--- config.mk ---
export PLATFORM = asap7
export DESIGN_NAME = lcd1602_resp_flat
export DESIGN_NICKNAME = d
export VERILOG_FILES = /design/src/rtl/lcd1602_if.sv /design/src/rtl/lcd1602_resp.sv /design/src/flat_wrapper.sv
export SDC_FILE = /design/constraint.sdc
export NUM_CORES = 1
export LEC_CHECK = 0
export BUFFER_PORTS_ARGS = -buffer_cell BUFx3_ASAP7_75t_R
export CORE_ASPECT_RATIO = 1.1
export CORE_MARGIN = 1
export CORE_UTILIZATION = 40
export CORNER = BC
export CTS_BUF_LIST = BUFx2_ASAP7_75t_R
export DETAILED_ROUTE_END_ITERATION = 12
export GPL_TIMING_DRIVEN = 1
export PLACE_DENSITY = 0.64
export SLEW_MARGIN = 20
export SYNTH_ARGS = -nofsm -noshare
export SYNTH_HDL_FRONTEND = slang
export SYNTH_SLANG_ARGS = --single-unit
--- constraint.sdc ---
# times in ps, capacitances in fF
create_clock -name pclk -period 290 [get_ports pclk]
set_input_delay 29 -clock pclk [delete_from_list [all_inputs] [get_ports pclk]]
set_output_delay 29 -clock pclk [all_outputs]
set_load 1 [all_outputs]
--- src/rtl/lcd1602_if.sv ---
// LCD1602 pin bus between the APB-side controller and the panel model.
// The controller drives en/rs/rw/data_i, and the panel drives data_o/data_oe.
interface lcd1602_if;
  logic       lcd_en;
  logic       lcd_rs;
  logic       lcd_rw;
  logic [7:0] lcd_data_i;
  logic [7:0] lcd_data_o;
  logic       lcd_data_oe;

  modport master (
    output lcd_en, lcd_rs, lcd_rw, lcd_data_i,
    input  lcd_data_o, lcd_data_oe
  );

  modport slave (
    input  lcd_en, lcd_rs, lcd_rw, lcd_data_i,
    output lcd_data_o, lcd_data_oe
  );
endinterface

--- src/rtl/lcd1602_resp.sv ---
// HD44780-compatible LCD1602 panel model holding 80 bytes of DDRAM.
// It also models the address counter, the display state and the busy flag.
module lcd1602_resp #(
  parameter int BUSY_CYC  = 37,
  parameter int BUSY_LONG = 152
) (
  input  logic        pclk,
  input  logic        rst,
  lcd1602_if.slave    bus,
  output logic        busy,
  output logic [6:0]  ac,
  output logic        disp_on,
  output logic        cursor_on,
  output logic        blink_on,
  output logic [5:0]  shift_ofs,
  output logic        err,
  input  logic [6:0]  dbg_addr,
  output logic [7:0]  dbg_data
);
  localparam int BW = $clog2(BUSY_LONG + 1);
  localparam logic [BW-1:0] BCYC  = BW'(BUSY_CYC);
  localparam logic [BW-1:0] BLONG = BW'(BUSY_LONG);

  logic [7:0]    mem [80];
  logic          en_q, cap_rs, cap_rw;
  logic [7:0]    cap_d;
  logic          id, sh;
  logic [BW-1:0] busy_cnt;
  logic          fill_on;
  logic [6:0]    fill_idx;
  logic          commit, wr_ok, mem_we, rd_oe;
  logic [6:0]    mem_wa;
  logic [7:0]    mem_wd, rd_ram;

  function automatic logic a_ok(input logic [6:0] a);
    return (a <= 7'h27) || (a >= 7'h40 && a <= 7'h67);
  endfunction

  // Line 2 (0x40..0x67) packs directly after line 1 in storage.
  function automatic logic [6:0] a_idx(input logic [6:0] a);
    return a[6] ? a - 7'd24 : a;
  endfunction

  function automatic logic [6:0] ac_step(input logic [6:0] a,
                                         input logic up);
    if (up)
      return (a == 7'h27) ? 7'h40 :
             (a == 7'h67) ? 7'h00 : a + 7'd1;
    return (a == 7'h00) ? 7'h67 :
           (a == 7'h40) ? 7'h27 : a - 7'd1;
  endfunction

  function automatic logic [5:0] ofs_step(input logic [5:0] o,
                                          input logic up);
    if (up)
      return (o == 6'd39) ? 6'd0 : o + 6'd1;
    return (o == 6'd0) ? 6'd39 : o - 6'd1;
  endfunction

  assign busy   = busy_cnt != '0;
  assign commit = en_q & ~bus.lcd_en;
  assign wr_ok  = commit & cap_rs & ~cap_rw & ~busy & a_ok(ac);
  assign mem_we = ~rst & (fill_on | wr_ok);
  assign mem_wa = fill_on ? fill_idx : a_idx(ac);
  assign mem_wd = fill_on ? 8'h20 : cap_d;

  assign rd_oe  = bus.lcd_en & bus.lcd_rw;
  assign rd_ram = a_ok(ac) ? mem[a_idx(ac)] : 8'h20;
  assign bus.lcd_data_oe = rd_oe;
  assign bus.lcd_data_o  = !rd_oe     ? 8'h00 :
                           bus.lcd_rs ? rd_ram : {busy, ac};

  always_ff @(posedge pclk) begin
    if (mem_we)
      mem[mem_wa] <= mem_wd;
  end

  always_ff @(posedge pclk) begin
    if (rst) begin
      en_q      <= 1'b0;
      cap_rs    <= 1'b0;
      cap_rw    <= 1'b0;
      cap_d     <= 8'h00;
      ac        <= 7'h00;
      id        <= 1'b1;
      sh        <= 1'b0;
      disp_on   <= 1'b0;
      cursor_on <= 1'b0;
      blink_on  <= 1'b0;
      shift_ofs <= 6'd0;
      err       <= 1'b0;
      dbg_data  <= 8'h00;
      busy_cnt  <= BLONG;
      fill_on   <= 1'b1;
      fill_idx  <= 7'd0;
    end else begin
      en_q <= bus.lcd_en;
      if (bus.lcd_en) begin
        cap_rs <= bus.lcd_rs;
        cap_rw <= bus.lcd_rw;
        cap_d  <= bus.lcd_data_i;
      end
      err <= 1'b0;
      dbg_data <= a_ok(dbg_addr) ? mem[a_idx(dbg_addr)] : 8'h00;
      if (busy)
        busy_cnt <= busy_cnt - 1'b1;
      if (fill_on) begin
        fill_idx <= fill_idx + 7'd1;
        if (fill_idx == 7'd79)
          fill_on <= 1'b0;
      end
      if (commit) begin
        if (cap_rw) begin
          if (cap_rs)
            ac <= ac_step(ac, id);
        end else if (busy) begin
          err <= 1'b1;
        end else if (cap_rs) begin
          if (a_ok(ac)) begin
            ac       <= ac_step(ac, id);
            busy_cnt <= BCYC;
            if (sh)
              shift_ofs <= ofs_step(shift_ofs, id);
          end else begin
            err <= 1'b1;
          end
        end else begin
          priority case (1'b1)
            cap_d[7]: begin
              if (a_ok(cap_d[6:0])) begin
                ac       <= cap_d[6:0];
                busy_cnt <= BCYC;
              end else begin
                err <= 1'b1;
              end
            end
            cap_d[6]: err <= 1'b1;
            cap_d[5]: begin
              busy_cnt <= BCYC;
              err      <= ~cap_d[4];
            end
            cap_d[4]: begin
              busy_cnt <= BCYC;
              if (cap_d[3])
                shift_ofs <= ofs_step(shift_ofs, cap_d[2]);
              else
                ac <= ac_step(ac, cap_d[2]);
            end
            cap_d[3]: begin
              disp_on   <= cap_d[2];
              cursor_on <= cap_d[1];
              blink_on  <= cap_d[0];
              busy_cnt  <= BCYC;
            end
            cap_d[2]: begin
              id       <= cap_d[1];
              sh       <= cap_d[0];
              busy_cnt <= BCYC;
            end
            cap_d[1]: begin
              ac        <= 7'h00;
              shift_ofs <= 6'd0;
              busy_cnt  <= BLONG;
            end
            cap_d[0]: begin
              ac        <= 7'h00;
              id        <= 1'b1;
              shift_ofs <= 6'd0;
              busy_cnt  <= BLONG;
              fill_on   <= 1'b1;
              fill_idx  <= 7'd0;
            end
            default: ;
          endcase
        end
      end
    end
  end
endmodule

--- src/flat_wrapper.sv ---
// flat-port wrapper written by rule: the top's interface ports become plain ports
module lcd1602_resp_flat 
#(
  parameter int BUSY_CYC  = 37,
  parameter int BUSY_LONG = 152
)
  (pclk, rst, busy, ac, disp_on, cursor_on, blink_on, shift_ofs, err, dbg_addr, dbg_data, bus_lcd_en, bus_lcd_rs, bus_lcd_rw, bus_lcd_data_i, bus_lcd_data_o, bus_lcd_data_oe);
  lcd1602_if bus_i ();
  input  logic pclk;
  input  logic rst;
  output logic busy;
  output logic [6:0] ac;
  output logic disp_on;
  output logic cursor_on;
  output logic blink_on;
  output logic [5:0] shift_ofs;
  output logic err;
  input  logic [6:0] dbg_addr;
  output logic [7:0] dbg_data;
  input wire logic [$bits(bus_i.lcd_en)-1:0] bus_lcd_en;
  input wire logic [$bits(bus_i.lcd_rs)-1:0] bus_lcd_rs;
  input wire logic [$bits(bus_i.lcd_rw)-1:0] bus_lcd_rw;
  input wire logic [$bits(bus_i.lcd_data_i)-1:0] bus_lcd_data_i;
  output wire logic [$bits(bus_i.lcd_data_o)-1:0] bus_lcd_data_o;
  output wire logic [$bits(bus_i.lcd_data_oe)-1:0] bus_lcd_data_oe;
  assign bus_i.lcd_en = bus_lcd_en;
  assign bus_i.lcd_rs = bus_lcd_rs;
  assign bus_i.lcd_rw = bus_lcd_rw;
  assign bus_i.lcd_data_i = bus_lcd_data_i;
  assign bus_lcd_data_o = bus_i.lcd_data_o;
  assign bus_lcd_data_oe = bus_i.lcd_data_oe;
  lcd1602_resp #(.BUSY_CYC(BUSY_CYC), .BUSY_LONG(BUSY_LONG)) u_core (.pclk(pclk), .rst(rst), .bus(bus_i), .busy(busy), .ac(ac), .disp_on(disp_on), .cursor_on(cursor_on), .blink_on(blink_on), .shift_ofs(shift_ofs), .err(err), .dbg_addr(dbg_addr), .dbg_data(dbg_data));
endmodule
==> summary.md, run 1 <==
| Metric | Value |
|---|---|
| Synth Warn # | `1` |
| Initial Utilization | `40.3%` |
| Power per standard cell area | `11000 nW/um2` |
| Gr usage total | `12.3%` |
| Clock Tree Buf Depth | `3` |
| First-pass GRT wire length | `25400 um` |
| Finished Layout Cells | `5701` |
| Skew-Pair Late Insertion Delay | `106 ps` |
| Clock transition at path regs | `21 ps` |
| Final instance area | `644 um2` |
| Clk sink count | `694` |
| Worst vdd ir | `3.91 mV` |
| Worst slew margin | `37.1%` |
| Setup CP Type | `flop to output port` |
| Min Tclk post-route | `418 ps` |
| GR Overflow Total | `0` |
| P&R area growth vs syn | `6.57%` |
| Yosys reg bits | `694` |
| Setup repair after global routing missed its margin | `true` |
| Largest net degree at the start of global routing | `56` |
| TritonCTS clock tree | `built` |
| Fraction of registers with async set or reset after synthesis | `0%` |
| Ratio of cells with drive above 1 in the final layout | `37.4%` |
| H-tree lvl count | `3` |
| 1st-iter DRT viols | `1149` |
| GR Util M3 | `25.7%` |
| Fillers | `7510` |
| Vias in the first global route | `41300` |
| DP Area | `617 um2` |
| Failing checks | `negative setup slack` |
| Synth area leader | `DFFHQNx1` |
| Worst Hold Class | `input port to flop` |
| Buffers on Ports | `54` |
| Synth Flop Type | `DFFHQNx1` |
| Fin crit share | `144%` |
| DRC | `0` |
| Finish-stage setup viols | `609` |
| Placed Cells incl. Taps | `5394` |
| Fmax | `2390 MHz` |
| Startpoint Class | `flop` |
| Worst EP arrival | `389 ps` |
| Via count | `49000` |
| Tot Pwr | `7090 uW` |
| Placed wire-length estimate | `12500 um` |
| Nets@finish | `5263` |
| Status | `complete, but fails checks` |
| Worst-margin pin slew | `201 ps` |
| ANT cells | `0` |
| CTS Root Buffer Type | `BUFx2` |
| Die height | `42.8 um` |
| M4 GRT Util | `3.39%` |
| Die Area | `1670 um2` |
| Syn_nets | `5153` |
| Row count | `150` |
| Slew Viols, Final | `0` |
| Antenna Violating Nets Remaining | `0` |
| Gpl congestion | `0.629` |
| Vias per cell | `8.60` |
| Netlist cell types | `45` |
| TritonCTS buffer count | `121` |
| Most common cell after layout, fill and taps aside | `NAND2x1` |
| Post-route setup TNS | `-10318 ps` |
| Post-synth top area share | `33.5%` |
| Ports | `55` |
| Most Crowded Layer GR | `M2` |
| Crit end category | `output port` |
| GR Util M2 | `28.1%` |
| Synth Instances | `5133` |
| Final worst setup slack | `-128 ps` |
| Setup Skew | `15.4 ps` |
| 1st-pass router iterations | `4` |
| Syn avg cell area | `0.118 um2` |
| Register area share after synthesis | `33.5%` |
| Lkg Pwr | `0.497 uW` |
| Critical Path Fanout Max | `31` |
| Most frequent cells in the layout | `NAND2x1 (791), DFFHQNx1 (691), OA211x2 (658), AO21x1 (580), INVx1 (458)` |
| Fin. Hold Viols | `0` |
| Placement Setup Slack | `-11.5 ps` |
| WP data required | `261 ps` |
| Largest cells by area after synthesis | `DFFHQNx1 (33%), OA211x2 (13%), NAND2x1 (12%), AO21x1 (8.4%), OA21x2 (7.6%)` |
| Max-cap violation count | `0` |
| Wirelength, routed | `17800 um` |
| Cell Area, Synth | `605 um2` |
| Wire length per cell | `3.13 um` |
| Die W | `39.1 um` |
| Core Area | `1500 um2` |
per-layer routing:
metal / wire (um) / share of wire, % / up-vias
M1: - / - / 18000
M2: 6310 / 35 / 27200
M3: 8960 / 50 / 3511
M4: 2160 / 12 / 351
M5: 393 / 2.2 / 4
M6: 1 / 0.0056 / 0
M7: 0 / 0 / -
power breakdown:
part / total, uW / internal [uW] / switching [uW]
sequential: 3840 / 3750 / 93.8
clock: 2240 / 824 / 1420
combinational: 1010 / 514 / 492
total: 7090 / 5080 / 2000
sequential cells by signal, indices dropped and copies added (netlist names):
register and count:
u_core.err 1, u_core.dbg_data 8, u_core.shift_ofs 6, u_core.mem 640, u_core.cursor_on 1, u_core.cap_d 8
u_core.disp_on 1, u_core.cap_rw 1, u_core.fill_on 1, u_core.id 1, u_core.busy_cnt 8, u_core.cap_rs 1
u_core.sh 1, u_core.fill_idx 7, u_core.blink_on 1, u_core.en_q 1, u_core.ac 7
worst max-delay path: stages (launching register included):
cell and delay (ps):
DFFHQNx3 59, BUFx12f 19, BUFx12f 20, OA211x2 40, OA33x2 30, AO21x1 21, AND3x2 20, OA211x2 28
BUFx3 16
what timing repair did:
item                                    in CTS  in global routing
gates cloned                                 1                  0
pin swaps                                   11                 24
setup buffers                                8                 13
endpoints found under the setup margin     138                341
hold buffers                                80                  1
hold endpoints to repair                    54                  1
gates resized for setup                     40                 77
metrics by stage:
stage	hold slack, ps	util [%]
global placement	38.0	41.1
detailed placement	38.4	41.1
finish	15.6	43.0
floorplan	36.7	-
global route	2.76	43.0
CTS	0.776	42.6
logic make-up after synthesis:
family / count (synthesis) / share of synthesized area (%)
DFF: 694 / 33.5
xor gates and xnor gates: 22 / 0.584
and+or+nand+nor: 1657 / 24.8
buffers and inverters: 929 / 9.40
AOI/OAI and AO/OA: 1831 / 31.8
path summary, 6_finish.rpt:
path / startpoint / end / slack (ps) / cells past startpoint
max: u_core.ac[0] / bus_lcd_data_o[4] / -128 / 8
min: rst / u_core.ac[5] / 16 / 7
max reg2reg: u_core.ac[0] / u_core.mem[27][1] / -36 / 12
min reg2reg: u_core.mem[75][4] / u_core.mem[75][4] / 39 / 1
cell usage after synthesis (14+ instances only):
cell      number
INVx1        460
BUFx3         52
OA211x2      658
AND3x1       116
AND2x4        16
OA33x2        22
BUFx6f        14
NOR2x1       245
BUFx2        386
OAI21x1       43
XNOR2x2       16
OA21x2       451
OR4x1         43
OR3x1        262
NAND2x2       16
OR2x2         14
AND4x1        33
AND2x2        70
AO21x1       582
AOI21x1       27
DFFHQNx1     694
NAND2x1      810
area by class of cell:
class	instances	area (um2)	area share, %
multi-input cells	3511	348	54.0
repair buffers	450	47.8	7.42
clock buffers	174	12.7	1.97
well taps	376	11.0	1.70
inverters	465	20.5	3.18
clock inverters	31	1.95	0.303
flip-flops and latches	694	202	31.4
Power figures use the tool's default switching activity.
==> run 2: changes to the inputs <==
--- a/config.mk
+++ b/config.mk
@@ -10,7 +10,6 @@
 export CORE_MARGIN = 1
 export CORE_UTILIZATION = 40
 export CORNER = BC
-export CTS_BUF_LIST = BUFx2_ASAP7_75t_R
 export DETAILED_ROUTE_END_ITERATION = 12
 export GPL_TIMING_DRIVEN = 1
 export PLACE_DENSITY = 0.64
==> summary.md, run 2 (synthesized netlist as in run 1, its figures left out) <==
| Metric | Value |
|---|---|
| M4 GRT Util | `3.03% (was 3.39%)` |
| Final worst setup slack | `-99.0 ps (was -128 ps)` |
| Ports | `55 (unchanged)` |
| Worst Hold Class | `input port to flop (unchanged)` |
| Tot Pwr | `7890 uW (was 7090 uW)` |
| Min Tclk post-route | `389 ps (was 418 ps)` |
| H-tree lvl count | `2 (was 3)` |
| Fmax | `2570 MHz (was 2390 MHz)` |
| CTS Root Buffer Type | `BUFx8 (was BUFx2)` |
| Via count | `48500 (was 49000)` |
| Vias in the first global route | `40200 (was 41300)` |
| Most Crowded Layer GR | `M2 (unchanged)` |
| Placement Setup Slack | `-11.5 ps (unchanged)` |
| Nets@finish | `5161 (was 5263)` |
| Area occupied by multi-input gates | `349 um2 (was 348 um2)` |
| Die Area | `1670 um2 (unchanged)` |
| GR Util M3 | `25.5% (was 25.7%)` |
| Finish-stage setup viols | `606 (was 609)` |
| 1st-pass router iterations | `4 (unchanged)` |
| Clock Tree Buf Depth | `3 (unchanged)` |
| 1st-iter DRT viols | `1332 (was 1149)` |
| Placed wire-length estimate | `12500 um (unchanged)` |
| Fin Hold WS | `12.2 ps (was 15.6 ps)` |
| Worst Hold Depth | `5 (was 7)` |
| TritonCTS clock tree | `built (unchanged)` |
| Worst slew margin | `46.8% (was 37.1%)` |
| Worst-margin pin slew | `170 ps (was 201 ps)` |
| Skew-Pair Late Insertion Delay | `81 ps (was 106 ps)` |
| Fin. Hold Viols | `0 (unchanged)` |
| Most common cell after layout, fill and taps aside | `NAND2x1 (unchanged)` |
| Critical Path Fanout Max | `32 (was 31)` |
| Antenna Violating Nets Remaining | `0 (unchanged)` |
| Startpoint Class | `flop (unchanged)` |
| Failing checks | `negative setup slack (unchanged)` |
| Placed Cells incl. Taps | `5394 (unchanged)` |
| Largest register FFs | `640 (unchanged)` |
| Row count | `150 (unchanged)` |
| Ratio of cells with drive above 1 in the final layout | `35.6% (was 37.4%)` |
| Status | `complete, but fails checks (unchanged)` |
| Largest net degree at the start of global routing | `56 (unchanged)` |
| Slew Viols, Final | `0 (unchanged)` |
| Reg2Reg Depth | `12 (unchanged)` |
| Wire length per cell | `3.21 um (was 3.13 um)` |
| Setup repair after global routing missed its margin | `true (unchanged)` |
| Setup CP Type | `flop to output port (unchanged)` |
| DRC | `0 (unchanged)` |
| Core Area | `1500 um2 (unchanged)` |
| Power per standard cell area | `12200 nW/um2 (was 11000 nW/um2)` |
| GR Util M2 | `28.1% (about the same)` |
| P&R area growth vs syn | `7.28% (was 6.57%)` |
| Max-cap violation count | `0 (unchanged)` |
| Crit end category | `output port (unchanged)` |
| Clk sink count | `694 (unchanged)` |
| Most frequent cells in the layout | `NAND2x1 (788), DFFHQNx1 (691), OA211x2 (658), AO21x1 (579), INVx1 (459) (was NAND2x1 (791), DFFHQNx1 (691), OA211x2 (658), AO21x1 (580), INVx1 (458))` |
| Register area | `202 um2 (unchanged)` |
| Finished Layout Cells | `5547 (was 5701)` |
| First-pass GRT wire length | `25100 um (was 25400 um)` |
| Gpl congestion | `0.629 (unchanged)` |
| Clock transition at path regs | `14 ps (was 21 ps)` |
| Top reg by flops | `u_core.mem (unchanged)` |
| Setup Skew | `10.0 ps (was 15.4 ps)` |
| WP data required | `261 ps (about the same)` |
| ANT cells | `0 (unchanged)` |
| Worst vdd ir | `5.93 mV (was 3.91 mV)` |
| Wirelength, routed | `17800 um (about the same)` |
| Gr usage total | `12.1% (was 12.3%)` |
| TritonCTS buffer count | `40 (was 121)` |
| Die W | `39.1 um (unchanged)` |
| Lkg Pwr | `0.510 uW (was 0.497 uW)` |
| Fin crit share | `134% (was 144%)` |
| Post-Route Utilization | `43.2% (was 43.0%)` |
| Worst EP arrival | `360 ps (was 389 ps)` |
| Vias per cell | `8.75 (was 8.60)` |
| Initial Utilization | `40.3% (unchanged)` |
| Buffers on Ports | `54 (unchanged)` |
| GR Overflow Total | `0 (unchanged)` |
| Fillers | `7421 (was 7510)` |
| Die height | `42.8 um (unchanged)` |
-- run 2: cell count changes in the layout (fill, tap and decap cells not counted), sizes merged --
cell,previous run,this run
BUF,624,486
NAND2,827,828
CKINVDC,0,3
INV,496,476
-- run 2: final timing paths --
| kind | startpoint | to | slack [ps] |
|---|---|---|---|
| setup reg to reg | u_core.ac[0] | u_core.mem[3][0] | -30 |
| hold reg to reg | u_core.mem[75][4] | u_core.mem[75][4] | 38 |
| setup / recovery | u_core.ac[0] | bus_lcd_data_o[6] | -99 |
| hold / removal | rst | u_core.ac[5] | 12 |
-- run 2: layout make-up --
class | instances | share of cell area (%)
Inverter | 465 | 3.16
Tap cell | 376 | 1.69
Timing Repair Buffer | 428 | 7.39
Clock buffer | 58 | 2.48
Multi-Input combinational cell | 3512 | 53.8
Clock inverter | 14 | 0.328
Sequential cell | 694 | 31.2
-- run 2: critical path: stages (launching register included) --
cell      delay, ps
DFFHQNx3         57
BUFx12f          19
BUFx10           30
OA211x2          37
OA33x2           29
AO21x1           20
AND3x1           21
OA211x2          29
BUFx3            16
-- run 2: routing by layer --
layer / wire [um] / vias to the layer above
M1: - / 17700
M7: 0 / -
M5: 364 / 8
M6: 10 / 0
M4: 2130 / 256
M3: 8990 / 3468
M2: 6280 / 27000
-- run 2: per-stage QoR --
step | TNS (ps) | area (um2)
6_report | -8677 | 649
5_1_grt | -11165 | 649
4_1_cts | -751 | 640
3_5_place_dp | -74.8 | 617
3_3_place_gp | -67.1 | 617
2_1_floorplan | 0 | 605
-- run 2: report_power, final --
part	total [uW]	leakage (uW)	internal (uW)	switching (uW)
sequential	3860	0.103	3760	93.8
combinational	1000	0.389	511	490
clock	3030	0.0173	1600	1430
-- run 2: repair_timing --
item	in CTS	in global routing
hold buffers	44	0
setup buffers	6	21
gates cloned	0	10
resized for setup	37	114
setup endpoints to repair	56	238
endpoints found under the hold margin	30	0
pin swaps	10	27
==> run 3: changes to the inputs <==
--- a/config.mk
+++ b/config.mk
@@ -5,12 +5,13 @@
 export SDC_FILE = /design/constraint.sdc
 export NUM_CORES = 1
 export LEC_CHECK = 0
-export BUFFER_PORTS_ARGS = -buffer_cell BUFx3_ASAP7_75t_R
 export CORE_ASPECT_RATIO = 1.1
 export CORE_MARGIN = 1
 export CORE_UTILIZATION = 40
 export CORNER = BC
+export CTS_CLUSTER_DIAMETER = 40
 export DETAILED_ROUTE_END_ITERATION = 12
+export DONT_BUFFER_PORTS = 1
 export GPL_TIMING_DRIVEN = 1
 export PLACE_DENSITY = 0.64
 export SLEW_MARGIN = 20
==> summary.md, run 3 (synthesized netlist as in run 1, its figures left out) <==
| Metric | Value |
|---|---|
| Top reg by flops | `u_core.mem (unchanged)` |
| Worst vdd ir | `6.12 mV (was 5.93 mV)` |
| Gpl congestion | `0.603 (was 0.629)` |
| Core Area | `1500 um2 (unchanged)` |
| Logic pwr share | `12.8% (was 12.7%)` |
| Setup Skew | `10.3 ps (was 10.0 ps)` |
| Max-cap violation count | `0 (unchanged)` |
| Fin Hold WS | `10.7 ps (was 12.2 ps)` |
| 1st-pass router iterations | `6 (was 4)` |
| Clock transition at path regs | `15 ps (was 14 ps)` |
| H-tree lvl count | `2 (unchanged)` |
| Via count | `48700 (was 48500)` |
| Wire length per cell | `3.29 um (was 3.21 um)` |
| Worst EP arrival | `353 ps (was 360 ps)` |
| Min Tclk post-route | `382 ps (was 389 ps)` |
| P&R area growth vs syn | `6.26% (was 7.28%)` |
| ANT cells | `0 (unchanged)` |
| Most Crowded Layer GR | `M2 (unchanged)` |
| GR Overflow Total | `0 (unchanged)` |
| Nets@finish | `5114 (was 5161)` |
| R2r startpoint | `u_core.ac[6] (was u_core.ac[0])` |
| Slew Viols, Final | `0 (unchanged)` |
| Clock Tree Buf Depth | `3 (unchanged)` |
| Die Area | `1670 um2 (unchanged)` |
| Post-route setup TNS | `-683 ps (was -8677 ps)` |
| Row count | `150 (unchanged)` |
| Failing checks | `negative setup slack (unchanged)` |
| FF-to-FF End | `u_core.mem[40][5] (was u_core.mem[3][0])` |
| Register area | `202 um2 (about the same)` |
| Seq pwr share | `50.3% (was 48.9%)` |
| Fin. Hold Viols | `0 (unchanged)` |
| Ratio of cells with drive above 1 in the final layout | `34.7% (was 35.6%)` |
| Flop2flop setup slack | `2 ps (was -30 ps)` |
| Die height | `42.8 um (unchanged)` |
| First-pass GRT wire length | `25300 um (was 25100 um)` |
| Critical Path Fanout Max | `19 (was 32)` |
| Post-Route Utilization | `42.8% (was 43.2%)` |
| CP max stage cell | `DFFHQNx3 (unchanged)` |
| Area occupied by multi-input gates | `347 um2 (was 349 um2)` |
| Placed wire-length estimate | `12200 um (was 12500 um)` |
| Fmax | `2620 MHz (was 2570 MHz)` |
| Gr usage total | `12.2% (was 12.1%)` |
| Lkg Pwr | `0.506 uW (was 0.510 uW)` |
| Finish-stage setup viols | `8 (was 606)` |
| Vias in the first global route | `40500 (was 40200)` |
| Fin crit share | `132% (was 134%)` |
| Power per standard cell area | `11900 nW/um2 (was 12200 nW/um2)` |
| Most common cell after layout, fill and taps aside | `NAND2x1 (unchanged)` |
| Clk network pwr share | `36.9% (was 38.4%)` |
| Skew-Pair Late Insertion Delay | `81 ps (about the same)` |
| Antenna Violating Nets Remaining | `0 (unchanged)` |
| Worst Hold Class | `input port to flop (unchanged)` |
| Most frequent cells in the layout | `NAND2x1 (796), DFFHQNx1 (689), OA211x2 (658), AO21x1 (581), INVx1 (458) (was NAND2x1 (788), DFFHQNx1 (691), OA211x2 (658), AO21x1 (579), INVx1 (459))` |
| CTS Root Buffer Type | `BUFx8 (unchanged)` |
| M4 GRT Util | `3.34% (was 3.03%)` |
| GR Util M3 | `25.4% (was 25.5%)` |
| Finished Layout Cells | `5498 (was 5547)` |
| Largest delay contributor family on the critical path | `compound AO/OA/AOI/OAI gates (unchanged)` |
| TritonCTS clock tree | `built (unchanged)` |
| Wirelength, routed | `18100 um (was 17800 um)` |
| Switch share | `26.0% (was 25.5%)` |
| Startpoint Class | `flop (unchanged)` |
| Setup repair after global routing missed its margin | `true (unchanged)` |
| 1st-iter DRT viols | `1316 (was 1332)` |
| Placed Cells incl. Taps | `5304 (was 5394)` |
| GR Util M2 | `28.8% (was 28.1%)` |
| Vias per cell | `8.86 (was 8.75)` |
| Reg2Reg Depth | `8 (was 12)` |
| DRC | `0 (unchanged)` |
| Clk sink count | `694 (unchanged)` |
| Worst hold endpoint | `u_core.en_q (was u_core.ac[5])` |
| P_sw | `2000 uW (was 2010 uW)` |
| Fillers | `7262 (was 7421)` |
| Die W | `39.1 um (unchanged)` |
| Largest register FFs | `640 (unchanged)` |
| Initial Utilization | `40.3% (unchanged)` |
| Critical hold path startpoint | `bus_lcd_en (was rst)` |
| Ports | `55 (unchanged)` |
| Power Internal | `5670 uW (was 5880 uW)` |
| Final worst setup slack | `-92.0 ps (was -99.0 ps)` |
| Crit end category | `output port (unchanged)` |
| Worst-margin pin slew | `249 ps (was 170 ps)` |
| Crit-path max cell delay | `60 ps (was 57 ps)` |
| Setup CP Type | `flop to output port (unchanged)` |
| Buffers on Ports | `0 (was 54)` |
| Buf/Inv on CP | `2 (was 3)` |
| Largest net degree at the start of global routing | `216 (was 56)` |
| Worst path cell trace | `INVx6, BUFx12f, NAND2x1, OA211x2, OR5x1, OA21x2, AND3x1, OA211x2 (was BUFx12f, BUFx10, OA211x2, OA33x2, AO21x1, AND3x1, OA211x2, BUFx3)` |
| Worst path most repeated cell | `OA211x2 (unchanged)` |
| Status | `complete, but fails checks (unchanged)` |
| Worst slew margin | `22.2% (was 46.8%)` |
| TritonCTS buffer count | `39 (was 40)` |
| Worst Hold Depth | `5 (unchanged)` |
| WP data required | `261 ps (about the same)` |
-- run 3: cell type report --
type | count | share of cell area, %
clock inverters | 16 | 0.368
flip-flops and latches | 694 | 31.5
well taps | 376 | 1.71
inverters | 465 | 3.20
multi-input cells | 3510 | 54.0
repair buffers | 384 | 6.98
clock buffers | 53 | 2.19
-- run 3: how the worst max path moves through the flow --
stage	startpoint	slack [ps]	to	depth (start not counted)
3_5_place_dp	dbg_addr[0]	-30	u_core.dbg_data[2]	9
4_1_cts	u_core.ac[1]	-83	bus_lcd_data_o[7]	8
2_1_floorplan	u_core.ac[1]	30	bus_lcd_data_o[0]	11
3_3_place_gp	dbg_addr[0]	-24	u_core.dbg_data[2]	9
5_1_grt	u_core.ac[0]	-95	bus_lcd_data_o[4]	9
6_report	u_core.ac[1]	-92	bus_lcd_data_o[4]	8
-- run 3: worst register-to-register path, stage delays in order (launching register included) --
cell and delay (ps):
DFFHQNx2 53, BUFx3 19, BUFx3 15, OR3x1 25, AO32x1 31, AND2x2 24, BUFx6f 21, NAND2x1 62
OA21x2 26
-- run 3: per-layer routing --
layer / vias to the layer above / wire [um]
M2: 27100 / 6420
M3: 3684 / 8910
M6: 0 / 0
M5: 0 / 403
M7: - / 0
M1: 17600 / -
M4: 268 / 2360
-- run 3: what timing repair did --
| item | in CTS | in global routing |
|---|---|---|
| hold buffers | 66 | 0 |
| cloned | 5 | 8 |
| setup endpoints to repair | 9 | 189 |
| pin swaps | 8 | 16 |
| endpoints found under the hold margin | 48 | 0 |
| setup buffers | 5 | 39 |
| gates resized for setup | 47 | 59 |
-- run 3: power by group through the flow --
stage | clock network (uW) | logic [uW] | registers (uW)
2_1_floorplan | 0 | 793 | 3970
6_report | 2830 | 978 | 3860
3_5_place_dp | 0 | 906 | 3990
4_1_cts | 2830 | 936 | 3870
5_1_grt | 2930 | 1010 | 3860
3_3_place_gp | 0 | 905 | 3990
-- run 3: through the flow --
| stage | power (uW) | cell area, um2 | setup WS [ps] |
|---|---|---|---|
| 4_1_cts | 7630 | 634 | -83.1 |
| 6_report | 7670 | 643 | -92.0 |
| 2_1_floorplan | 4770 | 605 | 29.5 |
| 3_5_place_dp | 4900 | 609 | -30.4 |
| 3_3_place_gp | 4890 | 609 | -23.7 |
| 5_1_grt | 7800 | 643 | -95.2 |
